==> src/rtl/text_mem_write_scheduler.sv <==
// Text memory write-port arbiter: UART character writes versus a full-screen clear.
// UART writes arriving during a clear are deferred through a small FIFO and issued afterwards.
module text_mem_write_scheduler #(
  parameter int unsigned COLS       = 80,
  parameter int unsigned ROWS       = 30,
  parameter int unsigned FIFO_DEPTH = 4
) (
  input  logic        clock,
  input  logic        reset_n,
  input  logic [7:0]  uart_data,
  input  logic [12:0] uart_address,
  input  logic        uart_write,
  input  logic        clear_start,
  input  logic [7:0]  clear_char,
  input  logic        overflow_clear,
  output logic [7:0]  mem_data,
  output logic [12:0] mem_address,
  output logic        mem_write,
  output logic        clear_busy,
  output logic        overflow
);

  localparam int unsigned PW = $clog2(FIFO_DEPTH);
  localparam logic [7:0]  COL_LIM  = 8'(COLS);
  localparam logic [4:0]  ROW_LIM  = 5'(ROWS);
  localparam logic [7:0]  COL_LAST = 8'(COLS - 1);
  localparam logic [4:0]  ROW_LAST = 5'(ROWS - 1);
  localparam logic [PW:0] FULL_CNT = (PW + 1)'(FIFO_DEPTH);

  typedef enum logic [1:0] {IDLE, CLEAR, DRAIN} state_t;

  state_t      state;
  logic [7:0]  col;
  logic [4:0]  row;
  logic [7:0]  fill_char;
  logic [20:0] fifo_q [FIFO_DEPTH];
  logic [PW-1:0] wr_ptr;
  logic [PW-1:0] rd_ptr;
  logic [PW:0]   count;

  logic uart_valid;
  logic full;
  logic empty;
  logic push;
  logic pop;
  logic drop;
  logic last_cell;

  always_comb begin
    uart_valid = uart_write && (uart_address[7:0] < COL_LIM) && (uart_address[12:8] < ROW_LIM);
    full       = (count == FULL_CNT);
    empty      = (count == '0);
    pop        = (state == DRAIN) && !empty;
    // A full FIFO still accepts a push when the same cycle pops an entry.
    push       = uart_valid && (state != IDLE) && (!full || pop);
    drop       = uart_valid && (state != IDLE) && full && !pop;
    last_cell  = (row == ROW_LAST) && (col == COL_LAST);
  end

  always_ff @(posedge clock or negedge reset_n) begin
    if (!reset_n) begin
      state       <= IDLE;
      col         <= '0;
      row         <= '0;
      fill_char   <= '0;
      wr_ptr      <= '0;
      rd_ptr      <= '0;
      count       <= '0;
      mem_data    <= '0;
      mem_address <= '0;
      mem_write   <= 1'b0;
      clear_busy  <= 1'b0;
      overflow    <= 1'b0;
      for (int unsigned i = 0; i < FIFO_DEPTH; i++) fifo_q[i] <= '0;
    end else begin
      mem_write <= 1'b0;

      if (push) begin
        fifo_q[wr_ptr] <= {uart_data, uart_address};
        wr_ptr         <= wr_ptr + 1'b1;
      end
      if (pop) rd_ptr <= rd_ptr + 1'b1;
      case ({push, pop})
        2'b10:   count <= count + 1'b1;
        2'b01:   count <= count - 1'b1;
        default: count <= count;
      endcase

      if (drop) overflow <= 1'b1;
      else if (overflow_clear) overflow <= 1'b0;

      case (state)
        IDLE: begin
          if (uart_valid) begin
            mem_write   <= 1'b1;
            mem_address <= uart_address;
            mem_data    <= uart_data;
          end
          if (clear_start) begin
            fill_char  <= clear_char;
            row        <= '0;
            col        <= '0;
            state      <= CLEAR;
            clear_busy <= 1'b1;
          end
        end

        CLEAR: begin
          mem_write   <= 1'b1;
          mem_address <= {row, col};
          mem_data    <= fill_char;
          if (col == COL_LAST) begin
            col <= '0;
            row <= (row == ROW_LAST) ? '0 : row + 1'b1;
          end else begin
            col <= col + 1'b1;
          end
          // A push on the final fill cycle must still be drained.
          if (last_cell) begin
            if (!empty || push) begin
              state <= DRAIN;
            end else begin
              state      <= IDLE;
              clear_busy <= 1'b0;
            end
          end
        end

        DRAIN: begin
          if (!empty) begin
            mem_write   <= 1'b1;
            mem_address <= fifo_q[rd_ptr][12:0];
            mem_data    <= fifo_q[rd_ptr][20:13];
          end
          if (empty || (count == (PW + 1)'(1) && !push)) begin
            state      <= IDLE;
            clear_busy <= 1'b0;
          end
        end

        default: begin
          state      <= IDLE;
          clear_busy <= 1'b0;
        end
      endcase
    end
  end

endmodule
==> config.mk <==
export PLATFORM = ihp-sg13g2
export DESIGN_NAME = text_mem_write_scheduler
export DESIGN_NICKNAME = d
export VERILOG_FILES = /design/src/rtl/text_mem_write_scheduler.sv
export SDC_FILE = /design/constraint.sdc
export NUM_CORES = 1
export LEC_CHECK = 0
export BUFFER_PORTS_ARGS = -buffer_cell sg13g2_buf_2
export CAP_MARGIN = 20
export CORE_MARGIN = 30
export CORE_UTILIZATION = 66
export CTS_BUF_LIST = sg13g2_buf_8
export DETAILED_ROUTE_END_ITERATION = 7
export PLACE_DENSITY = 0.95
export SLEW_MARGIN = 40
export SYNTH_ARGS = -nofsm -noshare
export SYNTH_HDL_FRONTEND = slang
export SYNTH_SLANG_ARGS = --single-unit
==> constraint.sdc <==
create_clock -name clock -period 2.11 [get_ports clock]
set_clock_uncertainty 0.1 [all_clocks]
set_input_delay 0.211 -clock clock [delete_from_list [all_inputs] [get_ports clock]]
set_output_delay 0.211 -clock clock [all_outputs]
set_load 0.005 [all_outputs]
==> ihp-sg13g2_excerpts/config.mk <==
# Excerpt of ihp-sg13g2/config.mk
# A value set with ?= is a default, which the design's own settings replace.
export DONT_USE_CELLS += \
sg13g2_lgcp_1 \
sg13g2_sighold \
sg13g2_slgcp_1 \
sg13g2_dfrbp_2
export IO_PLACER_V ?= Metal2
export IO_PLACER_H ?= Metal3
export MIN_ROUTING_LAYER    ?= Metal2
export MAX_ROUTING_LAYER    ?= Metal5
==> ihp-sg13g2_excerpts/tech.lef <==
# Excerpt of ihp-sg13g2/lef/sg13g2_tech.lef
LAYER Metal2
  TYPE ROUTING ;
  DIRECTION VERTICAL ;
  PITCH 0.48 ;
  WIDTH 0.20 ;
END Metal2
LAYER Metal3
  TYPE ROUTING ;
  DIRECTION HORIZONTAL ;
  PITCH 0.42 ;
  WIDTH 0.20 ;
END Metal3
LAYER Metal4
  TYPE ROUTING ;
  DIRECTION VERTICAL ;
  PITCH 0.48 ;
  WIDTH 0.20 ;
END Metal4
LAYER Metal5
  TYPE ROUTING ;
  DIRECTION HORIZONTAL ;
  PITCH 0.42 ;
  WIDTH 0.20 ;
END Metal5
# Excerpt of ihp-sg13g2/lef/sg13g2_stdcell.lef
SITE CoreSite
  CLASS CORE ;
  SIZE 0.48 BY 3.78 ;
END CoreSite
==> ihp-sg13g2_excerpts/setRC.tcl <==
# Excerpt of ihp-sg13g2/setRC.tcl
# Resistance in kohm and capacitance in pF, per um of wire. Final timing uses extracted values instead.
set_layer_rc -layer Metal2 -resistance 2.53519E-03 -capacitance 1.69121E-04
set_layer_rc -layer Metal3 -resistance 1.54329E-03 -capacitance 1.82832E-04
set_layer_rc -layer Metal4 -resistance 6.31424E-04 -capacitance 1.66454E-04
set_layer_rc -layer Metal5 -resistance 6.84051E-04 -capacitance 8.57431E-05
set_wire_rc -signal -resistance 2.07259E-03 -capacitance 1.73072E-04
set_wire_rc -clock -resistance 2.48603E-03 -capacitance 1.44812E-04
==> ihp-sg13g2_excerpts/cells.lib <==
/* Excerpt of the cell library that the flow read, with its values unchanged. It holds, for a
   selection of cell families, the type with the most instances after synthesis of the first run.
   Some cells of the worst setup path after synthesis of the first run are included. Delay tables
   are given for some arcs of that path, cut to the rows and columns near its slews and loads. Of an
   arc's conditions, only those that set its delay on the path are kept. The other tables are
   samples, cut to their first index points. Other cells, attributes and tables are omitted. */
/* ihp-sg13g2/lib/sg13g2_stdcell_typ_1p20V_25C.lib */
library (sg13g2_stdcell_typ_1p20V_25C) {
  delay_model : table_lookup;
  capacitive_load_unit (1,pf);
  leakage_power_unit : "1pW";
  time_unit : "1ns";
  voltage_unit : "1V";
  input_threshold_pct_fall : 50;
  input_threshold_pct_rise : 50;
  nom_temperature : 25;
  nom_voltage : 1.2;
  output_threshold_pct_fall : 50;
  output_threshold_pct_rise : 50;
  slew_lower_threshold_pct_fall : 20;
  slew_lower_threshold_pct_rise : 20;
  slew_upper_threshold_pct_fall : 80;
  slew_upper_threshold_pct_rise : 80;
  operating_conditions (sg13g2_stdcell_typ_1p20V_25C) {
    process : 1;
    temperature : 25;
    voltage : 1.2;
  }
  power_lut_template (POWER_7x7ds1) {
    variable_1 : input_transition_time;
    variable_2 : total_output_net_capacitance;
  }
  lu_table_template (TIMING_DELAY_7x7ds1) {
    variable_1 : input_net_transition;
    variable_2 : total_output_net_capacitance;
  }
  power_lut_template (passive_POWER_7x1ds1) {
    variable_1 : input_transition_time;
  }
  cell (sg13g2_and3_1) {
    area : 12.7008;
    pin (X) {
      direction : "output";
      function : "(A*B*C)";
      timing () {
        related_pin : "C";
        timing_sense : positive_unate;
        timing_type : combinational;
        cell_rise (TIMING_DELAY_7x7ds1) {
          index_1 ("0.0186, 0.0966");
          index_2 ("0.001, 0.0234, 0.039");
          values ( \
            "0.102966, 0.178324, 0.22243", \
            "0.132, 0.208011, 0.252019" \
          );
        }
      }
    }
    pin (A) {
      direction : "input";
      capacitance : 0.00253572;
    }
    pin (B) {
      direction : "input";
      capacitance : 0.00251441;
    }
    pin (C) {
      direction : "input";
      capacitance : 0.00252248;
    }
  }
  cell (sg13g2_and4_1) {
    area : 14.5152;
    pin (X) {
      direction : "output";
      function : "(A*B*C*D)";
      timing () {
        related_pin : "C";
        timing_sense : positive_unate;
        timing_type : combinational;
        cell_rise (TIMING_DELAY_7x7ds1) {
          index_1 ("0.0186, 0.0966");
          index_2 ("0.001, 0.0234, 0.039");
          values ( \
            "0.135677, 0.218892, 0.264012", \
            "0.163985, 0.247489, 0.292928" \
          );
        }
      }
    }
    pin (A) {
      direction : "input";
      capacitance : 0.00236977;
    }
    pin (B) {
      direction : "input";
      capacitance : 0.00249579;
    }
    pin (C) {
      direction : "input";
      capacitance : 0.00249119;
    }
    pin (D) {
      direction : "input";
      capacitance : 0.00249915;
    }
  }
  cell (sg13g2_buf_4) {
    area : 14.5152;
    pin (X) {
      direction : "output";
      function : "A";
      timing () {
        related_pin : "A";
        timing_sense : positive_unate;
        timing_type : combinational;
        cell_fall (TIMING_DELAY_7x7ds1) {
          index_1 ("0.0186, 0.0966, 0.174");
          index_2 ("0.001, 0.0936");
          values ( \
            "0.0624446, 0.126646", \
            "0.0998451, 0.165055", \
            "0.124525, 0.191821" \
          );
        }
      }
    }
    pin (A) {
      direction : "input";
      capacitance : 0.00370215;
    }
  }
  cell (sg13g2_buf_8) {
    area : 23.5872;
    pin (X) {
      direction : "output";
      function : "A";
      timing () {
        related_pin : "A";
        timing_sense : positive_unate;
        timing_type : combinational;
        cell_rise (TIMING_DELAY_7x7ds1) {
          index_1 ("0.0186, 0.0966, 0.174");
          index_2 ("0.001, 0.1872");
          values ( \
            "0.0558704, 0.128711", \
            "0.0936785, 0.167695", \
            "0.118276, 0.194256" \
          );
        }
      }
    }
    pin (A) {
      direction : "input";
      capacitance : 0.00856578;
    }
  }
  cell (sg13g2_dfrbpq_1) {
    area : 48.9888;
    cell_leakage_power : 510.516;
    pin (Q) {
      direction : "output";
      function : "IQ";
    }
    pin (CLK) {
      direction : "input";
      capacitance : 0.00276968;
      internal_power () {
        rise_power (passive_POWER_7x1ds1) {
          index_1 ("0.0186, 0.0966");
          values ( \
            "0.0110468, 0.0106605" \
          );
        }
      }
    }
    pin (D) {
      direction : "input";
      capacitance : 0.00141962;
    }
    pin (RESET_B) {
      direction : "input";
      capacitance : 0.00508666;
    }
    ff (IQ,IQN) {
      clear : "RESET_B'";
      clocked_on : "CLK";
      next_state : "D";
    }
  }
  cell (sg13g2_inv_1) {
    area : 5.4432;
    cell_leakage_power : 63.0032;
    pin (Y) {
      direction : "output";
      function : "!(A)";
    }
    pin (A) {
      direction : "input";
      capacitance : 0.00286745;
    }
  }
  cell (sg13g2_mux2_1) {
    area : 18.144;
    cell_leakage_power : 246.339;
    pin (X) {
      direction : "output";
      function : "(!S*A0)+(S*A1)";
      timing () {
        related_pin : "S";
        timing_sense : negative_unate;
        timing_type : combinational;
        when : "(A0 * !A1)";
        cell_fall (TIMING_DELAY_7x7ds1) {
          index_1 ("0.0186, 0.0966");
          index_2 ("0.001, 0.0234");
          values ( \
            "0.138607, 0.204684", \
            "0.171992, 0.237997" \
          );
        }
      }
      internal_power () {
        related_pin : "S";
        rise_power (POWER_7x7ds1) {
          index_1 ("0.0186, 0.0966");
          index_2 ("0.001, 0.0234");
          values ( \
            "0.00907677, 0.00945737", \
            "0.00898543, 0.00934673" \
          );
        }
      }
    }
    pin (A0) {
      direction : "input";
      capacitance : 0.00278055;
    }
    pin (A1) {
      direction : "input";
      capacitance : 0.00288461;
    }
    pin (S) {
      direction : "input";
      capacitance : 0.00505031;
    }
  }
  cell (sg13g2_nor2_1) {
    area : 7.2576;
    cell_leakage_power : 82.9235;
    pin (Y) {
      direction : "output";
      function : "!(A+B)";
    }
    pin (A) {
      direction : "input";
      capacitance : 0.00304068;
    }
    pin (B) {
      direction : "input";
      capacitance : 0.00291906;
    }
  }
  cell (sg13g2_o21ai_1) {
    area : 9.072;
    cell_leakage_power : 126.64;
    pin (Y) {
      direction : "output";
      function : "!((A1+A2)*B1)";
      timing () {
        related_pin : "B1";
        timing_sense : negative_unate;
        timing_type : combinational;
        when : "(!A1 * A2)";
        cell_rise (TIMING_DELAY_7x7ds1) {
          index_1 ("0.0186, 0.0966, 0.174");
          index_2 ("0.001, 0.0234");
          values ( \
            "0.0262113, 0.103863", \
            "0.049992, 0.147256", \
            "0.0625123, 0.18345" \
          );
        }
      }
    }
    pin (A1) {
      direction : "input";
      capacitance : 0.00337155;
    }
    pin (A2) {
      direction : "input";
      capacitance : 0.0033406;
    }
    pin (B1) {
      direction : "input";
      capacitance : 0.00320963;
    }
  }
}
# After elaboration in Yosys (flattened, before gate mapping)
# Index checks and enable logic that the tools add are counted.
# W data, S select, Z words.
word_totals:
  regBits: 138
  out_inout_bits: 24
  inputBits: 34
classes:
  mux: 35
  bitwise: 2
  n_reduce_logical: 30
  addsub: 6
  order_cmp: 5
  n_eq_ne: 15
ops:
  columns: ["op", "n"]
  rows:
  - ["$bwmux W84", 1]
  - ["$mux W21", 3]
  - ["$bmux W21 S2", 1]
  - ["$demux W21 S2", 1]
  - ["$pmux W13 S3", 1]
  - ["$mux W8", 4]
  - ["$mux W13", 2]
  - ["$pmux W8 S3", 1]
  - ["$pmux W8 S2", 1]
  - ["$mux W5", 3]
  - ["$ne A2 B2 Y1 const B", 6]
  - ["$logic_and A1 B1 Y1", 10]
  - ["$pmux W5 S2", 1]
  - ["$reduce_and A3 Y1", 3]
  - ["$add A8 B1 Y8 const B", 1]
  - ["$eq A8 B7 Y1 const B", 1]
  - ["$lt A8 B7 Y1 const B", 1]
  - ["$mux W1", 8]
  - ["$mux W2", 4]
  - ["$reduce_bool A2 Y1", 4]
  - ["$ge A3 B3 Y1 const B", 2]
  - ["$not A2 Y3", 2]
  - ["$pmux W1 S3", 2]
  - ["$pmux W2 S3", 1]
  - ["other kinds (20)", 29]

# Logic depth before layout (Yosys ltp)
# Gate-level depths: netlist of the first run.
logic_depth:
  depth_word: 10
  depth_mapped: 8

# Worst setup path before layout of the first run
# OpenSTA, ideal clock, no wires.
synth_path:
  path_kind: "input to register"
  from: "in uart_address[6]"
  to: "reg fifo_q[6] in the netlist's numbering"
  stages: 8
  setup_slack_ps: 857
  arrival_ps: 1031
  n_path_buf: 4
  required_time_ps: 1888
  setup_ps: 122
  cell_sequence: "buf_4 -> o21ai_1 -> and3_1 -> buf_8 -> and4_1 -> buf_8 -> buf_16 -> mux2_1"
synth_via:
  elab_chain_cells: 5
synth_rtl:
  columns: ["item", "line", "source"]
  rows:
  - ["start, declared", "11", "input logic [12:0] uart_address,"]
  - ["$lt A8 B7 Y1", "50", "uart_valid = uart_write && (uart_address[7:0] < COL_LIM) && (uart_address[12:8] < ROW_LIM);"]
  - ["$logic_and A1 B1 Y1 (2 in a row)", "50", null]
  - ["$logic_and A1 B1 Y1 (2 in a row)", "55", "push = uart_valid && (state != IDLE) && (!full || pop);"]
  - ["end signal, assigned by index", "79", "fifo_q[wr_ptr] <= {uart_data, uart_address};"]
  - ["end, declared", "36", "logic [20:0] fifo_q [FIFO_DEPTH];"]
# Parallel ways exist; a longest one is shown, timed or not.
# A chain may end at the register's enable or synchronous reset.

# Final worst setup path of the first run
layout_path:
  from: "reg state[0]"
  to: "reg fifo_q[6] in the netlist's numbering"
layout_via:
  elab_chain_cells: 4
layout_rtl:
  columns: ["item", "line", "source"]
  rows:
  - ["start, declared", "32", "state_t state;"]
  - ["start signal, assigned", "62", "state <= IDLE;"]
  - ["start signal, assigned", "103", "state <= CLEAR;"]
  - ["start signal, assigned", "121", "state <= DRAIN;"]
  - ["$eq A2 B2 Y1", "53", "pop = (state == DRAIN) && !empty;"]
  - ["$logic_and A1 B1 Y1", "53", null]
  - ["$logic_or A1 B1 Y1", "55", null]
  - ["$logic_and A1 B1 Y1 *", "55", null]
# Mark *: on every way between the ends. The rest lies on a longest branch, timed or not.

# Use of the excerpt's cells after synthesis of the first run
synth_cells_by_type:
  columns: ["lib_cell", "n", "total_area_um2"]
  rows:
  - ["dfrbpq_1", 138, 6760.5]
  - ["mux2_1", 118, 2141.0]
  - ["nor2_1", 34, 246.8]
  - ["o21ai_1", 33, 299.4]
  - ["inv_1", 33, 179.6]
  - ["buf_8", 10, 235.9]
  - ["buf_4", 9, 130.6]
  - ["and4_1", 3, 43.5]
  - ["and3_1", 2, 25.4]
  - ["types not in the excerpt (25)", 183, 2748.7]
  - ["total", 563, 12811.3]

# Slew, load and delay along the worst setup path after synthesis of the first run
# OpenSTA, ideal clock, no wires.
synth_launch:
  path_kind: "input to register"
  port_arrival_ns: 0.2110
synth_arcs:
  columns: ["lib_cell", "pins", "edges", "input_transition_ns", "load_pF", "arc_delay_ns", "out_arrival_ns"]
  rows:
  - ["buf_4", "A -> X", "fall -> fall", 0.0000, 0.0200, 0.0666, 0.2776]
  - ["o21ai_1", "B1 -> Y", "fall -> rise", 0.0296, 0.0051, 0.0443, 0.3220]
  - ["and3_1", "C -> X", "rise -> rise", 0.0855, 0.0087, 0.1540, 0.4760]
  - ["buf_8", "A -> X", "rise -> rise", 0.0541, 0.0181, 0.0798, 0.5558]
  - ["and4_1", "C -> X", "rise -> rise", 0.0242, 0.0087, 0.1664, 0.7222]
  - ["buf_8", "A -> X", "rise -> rise", 0.0610, 0.0398, 0.0917, 0.8139]
  - ["buf_16", "A -> X", "rise -> rise", 0.0348, 0.0510, 0.0737, 0.8877]
  - ["mux2_1", "S -> X", "rise -> fall", 0.0273, 0.0014, 0.1436, 1.0313]
synth_path_end:
  arrival_ns: 1.0313
  required_time_ns: 1.8883
  setup_slack_ns: 0.8570

==> results.yml, run 1 <==
run_status:
  status: "finished with violations"
  violations: "max-fanout violations"
pwr:
  cellLeakagePower_uw: 0.425
  p_seq_share_pct: 50.5
  vdd_drop_max_mv: 5.50
  power_per_cell_area_mw_per_mm2: 800
  switching_power_uw: 2820
  clkPwrFrac_pct: 22.6
  switching_share_pct: 24.7
  intPower_uw: 8610
  p_comb_share_pct: 26.9
layout:
  seq_area_mm2: 0.00676
  syn_to_final_growth_pct: 11.5
  layout-drive-gt1-share_pct: 16.7
  multiInputGateArea_mm2: 0.00495
  finalCoreUtilization_pct: 75.7
  insertedDiodeCount: 0
  fill_cells: 623
  layout.nets: 732
sta:
  max_slew_margin_pct: 84.6
  slew_viol_final: 0
  final.setup.tns_ps: 0
  drv_fanout: 1
  timing.hold.ws_ps: 42.4
  setup_viol: 0
  hold_viol: 0
  worst_slew_pin_slew_ps: 386
  fmax_mhz: 571
  finalCritPeriodShare_pct: 82.9
  fin_crit_ps: 1750
  rsz0062_at_grt: "no"
placement:
  port_buffers: 57
  gp_congestion: 0.480
  hpwlAfterDp_um: 18000
clock_tree:
  post_cts.repair.setup_buffers: 0
  htree_levels: 5
  cts_tree: "done"
  cts_resized: 0
  cts_buffers: 49
  holdBufCountCts: 5
  cts.sinks: 138
  clk_latency_ps: 300
  cts_buffer_depth: 3
  cts.clk_slew.worst_paths_ps: 30
  cts_root_buffer: "buf_8"
synth:
  synth-seq-cells: 138
  yosysSeqAreaShare_pct: 52.8
  ys_warn_count: 1
  synth_area_per_cell_um2: 22.8
  syn_nets: 597
  synth_area_leaders: "dfrbpq_1 53%, mux2_1 17%, mux4_1 6.2%, buf_16 2.8%, a221oi_1 2.4%"
  synth_flop_cell: "dfrbpq_1"
  netlist_instances: 563
  yosys.area.top_type: "dfrbpq_1"
  synth_cell_types: 34
  netlist_area_mm2: 0.0128
  synth_top_area_share_pct: 52.8
route:
  dr.pass1.iters: 4
  drt-initial-drc-count: 575
  vias_per_cell: 7.62
  drt-total-wl_um: 27100
  ant_nets: 0
  wl_per_cell_um: 38.4
  drt_drc_violations_left: 0
  dr_total_vias: 5383
global_route:
  overflow: 0
  track_usage_pct: 9.01
  grt_pass1_wl_um: 40500
  grt_pass1_vias: 5381
  antenna_found_initial: 0
  grt_start_max_net_pins: 17
setup_path:
  r2r_setup_slack_ps: 360
  worst-setup-path-type: "flop to flop"
  startpoint_type: "flop"
  end_kind: "flop"
  rr_worst_depth: 6
  cp.required_ps: 2190
  cp.arrival_ps: 1830
  crit_fanout: 8
  rr_startpoint: "state[0]"
  r2r-end: "fifo_q[6]"
floorplan:
  dieHeight_um: 199
  taps: 0
  design.core.area_mm2: 0.0189
  rows: 36
  die-area_mm2: 0.0397
  die_x_um: 199
  io_pins: 58
  initial_utilization_pct: 67.9
job:
  cap_viol_max_count: 0
min_path:
  hp-start: "uart_data[3]"
  min_to: "fifo_q[16]"
  hold_class: "input port to flop"
  worstHoldPathCells: 2
[cell type report]
type,count,area share (%)
clock buffer,49,8.09
timing repair buffer,135,8.32
clock inverter,10,0.381
sequential,138,47.3
inverter,33,1.26
multi-input combinational,341,34.6
[worst max path at each step]
stage / end / slack, ps / cells after the start / start
finish: fifo_q[6] / 360 / 6 / state[0]
CTS: fifo_q[59] / 390 / 6 / state[0]
floorplan: fifo_q[6] / 860 / 8 / uart_address[6]
global placement: mem_data[3] / 370 / 6 / uart_address[11]
detailed placement: mem_data[2] / 370 / 6 / uart_address[11]
global route: fifo_q[59] / 270 / 6 / state[0]
[worst max-delay path: stages, from the launching register on]
cell and delay (ps):
dfrbpq_1 230, buf_1 190, nor2_1 120, a21oi_2 180
and4_1 360, buf_2 230, mux2_1 210
[through the flow]
step	setup WS, ps	cell area (um2)	cells	total power [uW]
2_1_floorplan	857	12800	563	7980
3_3_place_gp	373	12900	638	8440
3_5_place_dp	369	12900	638	8650
4_1_cts	392	14200	702	11300
5_1_grt	271	14300	706	11800
6_report	360	14300	706	11400
[metal layers]
layer | GRT usage (%) | wire, um | vias to the layer above
Metal4 | 1.35 | 2570 | 8
Metal2 | 23.4 | 13900 | 2585
Metal3 | 12.6 | 10600 | 362
Metal1 | - | - | 2428
Metal5 | 0 | 12 | -
[registers in the layout (all words and copies together), names as in the netlist]
signal       cells
clear_busy       1
col              8
count            3
fifo_q          84
fill_char        8
mem_address     13
mem_data         8
mem_write        1
overflow         1
rd_ptr           2
row              5
state            2
wr_ptr           2
[Yosys cell counts, types with 8 or more instances]
cell,number
dfrbpq_1,138
nor2_1,34
mux4_1,21
buf_2,9
nand2b_1,17
nand3_1,11
nand2_1,16
buf_4,9
inv_1,33
and2_1,8
mux2_1,118
nand4_1,10
buf_8,10
buf_16,8
o21ai_1,33
buf_1,15
a221oi_1,21
[logic make-up after synthesis]
group / after synthesis / synth area share (%)
mux: 139 / 23.0
flops: 138 / 52.8
buf+inv: 84 / 8.58
simple gates: 126 / 8.89
compound gates: 70 / 6.12
xor+xnor: 6 / 0.680
[placed cells by master (no fill, tap or decap), drive strengths merged, types with 6 or more instances in the layout]
cell type	instances
mux4	21
nand3	11
inv	43
a221oi	21
nor4	6
mux2	118
dfrbpq	138
a21oi	9
nor2b	9
nand2b	17
and2	8
nor3	6
nand4	10
nor2	34
nand2	16
dlygate4sd3	9
o21ai	33
buf	175
[power by group through the flow]
stage | clock network [uW] | registers [uW] | logic (uW)
finish | 2580 | 5770 | 3080
detailed placement | 0 | 5740 | 2910
global placement | 0 | 5670 | 2770
floorplan | 0 | 5500 | 2480
CTS | 2570 | 5750 | 3020
global route | 2700 | 5850 | 3260
(Power assumes the default switching activity.)
==> run 2, diff against run 1 <==
ABC_AREA = 1   (was unset)
CORE_UTILIZATION = 54   (was 66)
PLACE_DENSITY = 0.87   (was 0.95)
clock period = 1.6 ns   (was 2.11 ns; I/O delays follow)
==> run 2 against run 1 <==
  * The flow still finishes with violations (max-fanout violations)
  * Final cell count rose by 29%
  * Core utilization down 11 points
  * Largest power group unchanged
  * Total power increased by 23%
  * Critical endpoint is now fifo_q[48]
  * Maximum frequency rose by 15%
==> results.yml, run 2 <==
run_status:
  status: "finished with violations"
  violations: "max-fanout violations"
synth:
  syn_nets: 772
  netlist_area_mm2: 0.0119
  yosys.area.top_type: "dfrbpq_1"
  synth_top_area_share_pct: 56.7
  ys_warn_count: 1
  yosysSeqAreaShare_pct: 56.7
  synth_cell_types: 28
  synth_area_per_cell_um2: 16.2
  synth_area_leaders: "dfrbpq_1 57%, nand2_1 10%, o21ai_1 7.4%, a21oi_1 5.7%, nor2_1 2.7%"
  synth_flop_cell: "dfrbpq_1"
  yosysMostFrequentCell: "nand2_1"
  netlist_top_cells_count: "170 x nand2_1, 138 x dfrbpq_1, 97 x o21ai_1, 75 x a21oi_1, 53 x inv_1"
  synth-seq-cells: 138
  netlist_instances: 738
global_route:
  metal4_usage_pct: 0.134
  overflow: 0
  busiest_layer: "Metal2"
  grt_start_max_net_pins: 17
  grt_pass1_wl_um: 38000
  metal3_usage_pct: 12.0
  grt_pass1_vias: 5685
  track_usage_pct: 7.72
  antenna_found_initial: 0
  use_metal2_pct: 19.6
floorplan:
  rows: 39
  design.core.area_mm2: 0.0219
  die-area_mm2: 0.0435
  dieHeight_um: 209
  io_pins: 58
  taps: 0
  die_x_um: 209
  initial_utilization_pct: 54.5
layout:
  fill_cells: 1023
  layout-drive-gt1-share_pct: 14.7
  reg_top3: "fifo_q x84, mem_address x13"
  layout_commonest_cell: "nand2_1"
  layout.nets: 940
  largest_register_ffs: 84
  seq_area_mm2: 0.00676
  registers.top_by_ff_count: "fifo_q"
  most-common-layout-cells: "169 x nand2_1, 138 x dfrbpq_1, 97 x o21ai_1"
  multiInputGateArea_mm2: 0.00439
  fin_area_mm2: 0.0142
  insertedDiodeCount: 0
  syn_to_final_growth_pct: 18.7
placement:
  place_area_mm2: 0.0127
  hpwlAfterDp_um: 18100
  port_buffers: 57
  gp_congestion: 0.502
setup_path:
  cp.required_ps: 1650
  critical_path_buf_inv_count: 3
  r2r_setup_slack_ps: 70
  path_cells: "nor2_1 > inv_1 > nand3_1 > nor3_2 > nand2_2 > buf_2 > buf_2 > o21ai_1"
  worst-setup-path-type: "flop to flop"
  crit_path_top_delay_cell: "dfrbpq_1"
  startpoint_type: "flop"
  critical_path.max_stage_delay_ps: 210
  cp.arrival_ps: 1580
  crit_fanout: 8
  cp_top_family: "simple AND/OR/NAND/NOR gates"
  crit_top_cell: "buf_2"
  end_kind: "flop"
clock_tree:
  htree_levels: 5
  cts.sinks: 138
  clk_latency_ps: 300
  cts_root_buffer: "buf_8"
  cts.clk_slew.worst_paths_ps: 30
  cts_tree: "done"
  cts_buffers: 49
  cts_buffer_depth: 3
  post_cts.repair.setup_buffers: 0
sta:
  fmax_mhz: 654
  hold_viol: 0
  worst_slew_pin_slew_ps: 415
  final.setup.tns_ps: 0
  setup_viol: 0
  finalCritPeriodShare_pct: 95.5
  slew_viol_final: 0
  rsz0062_at_grt: "no"
  fin_crit_ps: 1530
  max_slew_margin_pct: 83.4
  drv_fanout: 1
pwr:
  power_per_cell_area_mw_per_mm2: 991
  vdd_drop_max_mv: 15.4
  cellLeakagePower_uw: 0.588
route:
  wl_per_cell_um: 26.9
  drt-initial-drc-count: 359
  ant_nets: 0
  dr_total_vias: 5868
  drt_drc_violations_left: 0
  dr.pass1.iters: 4
  drt-total-wl_um: 24500
  vias_per_cell: 6.42
job:
  cap_viol_max_count: 0
min_path:
  hold_class: "input port to flop"
[run 2: report_power, final]
part	internal (uW)	total [uW]	switching, uW
logic	1350	3300	1940
registers	6800	7370	563
clock network	2250	3370	1110
[run 2: final timing paths]
kind / depth (start not counted) / start / to
worst max-delay path: 8 / state[0] / fifo_q[48]
worst min-delay path: 3 / uart_address[2] / fifo_q[65]
worst max register to register: 8 / state[0] / fifo_q[48]
worst min register to register: 1 / fifo_q[28] / fifo_q[28]
max in group asynchronous: 4 / reset_n / fifo_q[57]
min in group asynchronous: 2 / reset_n / mem_data[6]
[run 2: worst register-to-register path, delay by kind of cell, from the launching register on]
kind                   cells  stage delay, ps
flip-flops                 1             210
buffers and inverters      3             350
AND/OR/NAND/NOR            4             570
AO/OA/AOI/OAI              1             150
[run 2: kinds of logic after synthesis]
group / after synthesis / share of synthesized area, %
compound gates: 190 / 15.2
xor+xnor: 7 / 0.852
buf+inv: 101 / 6.53
flops: 138 / 56.7
mux: 10 / 1.52
simple gates: 292 / 19.2
[run 2: final cells by class]
class,instances,area share [%]
repair buffers,163,10.5
inverters,55,2.14
clock buffers,49,8.16
clock inverters,10,0.385
multi-input cells,499,31.0
flip-flops and latches,138,47.8
[run 2: repair_timing]
action / in CTS / in global routing
resized for setup: 0 / 1
setup endpoints to repair: 0 / 13
endpoints found under the hold margin: 13 / 0
hold buffers: 12 / 0
[run 2: per-stage QoR]
| step | util [%] | setup WS (ps) | std cells | hold slack, ps | total power [uW] |
|---|---|---|---|---|---|
| 5_1_grt | 64.7 | 8.43 | 914 | 1.38 | 14700 |
| 3_5_place_dp | 58.3 | 4.60 | 843 | 170 | 10600 |
| 3_3_place_gp | 58.3 | 114 | 843 | 170 | 10400 |
| 4_1_cts | 64.7 | 87.4 | 914 | 0.394 | 14000 |
| 2_1_floorplan | - | 369 | 738 | 157 | 9320 |
| 6_report | 64.7 | 71.8 | 914 | 13.3 | 14000 |
[run 2: per-layer routing]
layer   vias up  routed length [um]
Metal1     2901                   -
Metal2     2722               12600
Metal3      242               10600
Metal4        3                1280
Metal5        -                   6
==> run 3, diff against run 2 <==
RECOVER_POWER = 50   (was unset)
==> run 3 against run 2 <==
  * The run still ends with max-fanout violations unresolved
  * Clock-buffer cell count did not move
  * Combinational power barely moved
  * Clock power about the same
  * Critical endpoint unchanged
  * Highest routed layer is now Metal4
==> results.yml, run 3 (synthesis gave the netlist of run 2 again) <==
run_status:
  status: "finished with violations"
  violations: "max-fanout violations"
layout:
  multiInputGateArea_mm2: 0.00439
  registers.top_by_ff_count: "fifo_q"
  layout-drive-gt1-share_pct: 13.0
  reg_top3: "fifo_q x84, mem_address x13"
  largest_register_ffs: 84
  fill_cells: 1035
  syn_to_final_growth_pct: 18.5
  layout_commonest_cell: "nand2_1"
  insertedDiodeCount: 0
  seq_area_mm2: 0.00676
  layout.nets: 940
  most-common-layout-cells: "169 x nand2_1, 138 x dfrbpq_1, 97 x o21ai_1"
clock_tree:
  cts_root_buffer: "buf_8"
  cts_tree: "done"
  post_cts.repair.setup_buffers: 0
  cts_buffer_depth: 3
  cts.clk_slew.worst_paths_ps: 30
  cts.sinks: 138
  htree_levels: 5
  clk_latency_ps: 300
  cts_buffers: 49
placement:
  gp_congestion: 0.502
  hpwlAfterDp_um: 18100
  port_buffers: 57
sta:
  finalCritPeriodShare_pct: 95.3
  final.setup.tns_ps: 0
  drv_fanout: 1
  slew_viol_final: 0
  setup_viol: 0
  rsz0062_at_grt: "no"
  fin_crit_ps: 1520
  worst_slew_pin_slew_ps: 406
  fmax_mhz: 656
  max_slew_margin_pct: 83.8
  hold_viol: 0
job:
  cap_viol_max_count: 0
global_route:
  grt_pass1_vias: 5685
  track_usage_pct: 7.72
  grt_start_max_net_pins: 17
  grt_pass1_wl_um: 38000
  overflow: 0
  antenna_found_initial: 0
setup_path:
  worst-setup-path-type: "flop to flop"
  crit_path_top_delay_cell: "dfrbpq_1"
  crit_fanout: 8
  cp.required_ps: 1650
  critical_path.max_stage_delay_ps: 210
  cp.arrival_ps: 1570
  end_kind: "flop"
  path_cells: "nor2_1 > inv_1 > nand3_1 > nor3_2 > nand2_2 > buf_2 > buf_2 > o21ai_1"
  startpoint_type: "flop"
  crit_top_cell: "buf_2"
floorplan:
  die_x_um: 209
  die-area_mm2: 0.0435
  io_pins: 58
  initial_utilization_pct: 54.5
  rows: 39
  dieHeight_um: 209
  design.core.area_mm2: 0.0219
  taps: 0
route:
  vias_per_cell: 6.37
  drt_drc_violations_left: 0
  dr.pass1.iters: 4
  wl_per_cell_um: 26.8
  drt-initial-drc-count: 354
  dr_total_vias: 5825
  ant_nets: 0
  drt-total-wl_um: 24500
pwr:
  finalPower_uw: 14000
  power_per_cell_area_mw_per_mm2: 991
  vdd_drop_max_mv: 15.3
  cellLeakagePower_uw: 0.587
min_path:
  hold_class: "input port to flop"
## run 3: cell types whose count changed in the layout (fill, tap and decap cells not counted)
cell / previous run / this run
buf_1: 76 / 91
buf_2: 70 / 55
## run 3: per-stage QoR
stage	util [%]	setup slack, ps	area (um2)	cells	hold slack, ps
global route	64.6	8.43	14100	914	1.38
CTS	64.7	87.4	14200	914	0.394
finish	64.6	75.5	14100	914	13.3
floorplan	-	369	11900	738	157
detailed placement	58.3	4.60	12700	843	170
global placement	58.3	114	12700	843	170
## run 3: area by class of cell
class,instances,area share (%)
sequential,138,47.8
multi-input combinational,499,31.1
timing repair buffer,163,10.4
clock buffer,49,8.18
inverter,55,2.14
clock inverter,10,0.385
## run 3: timing repair
item,CTS,global route
resized for setup,0,1
setup endpoints to repair,0,13
hold buffers,12,0
hold endpoints to repair,13,0
## run 3: report_power, final
part	total [uW]	internal (uW)	switching (uW)
logic	3270	1330	1940
clock network	3370	2250	1120
registers	7360	6800	562
## run 3: path summary, 6_finish.rpt
check | start | endpoint | slack [ps] | cells past startpoint
max | state[0] | fifo_q[48] | 80 | 8
max reg2reg | state[0] | fifo_q[48] | 80 | 8
max in group asynchronous | reset_n | fifo_q[57] | 640 | 4
min in group asynchronous | reset_n | mem_data[6] | 250 | 2
min reg2reg | fifo_q[28] | fifo_q[28] | 180 | 1
min | uart_address[2] | fifo_q[65] | 10 | 3
## run 3: critical path, delay by kind of cell (launching register included)
family	cells	cell delay, ps
buf+inv	3	350
flops	1	210
simple gates	4	570
compound gates	1	150
## run 3: layer usage
layer	up-vias	wire length (um)	track usage, %
Metal1	2903	-	-
Metal2	2683	12600	19.6
Metal3	239	10600	12.0
Metal4	0	1320	0.134
Metal5	-	0	0
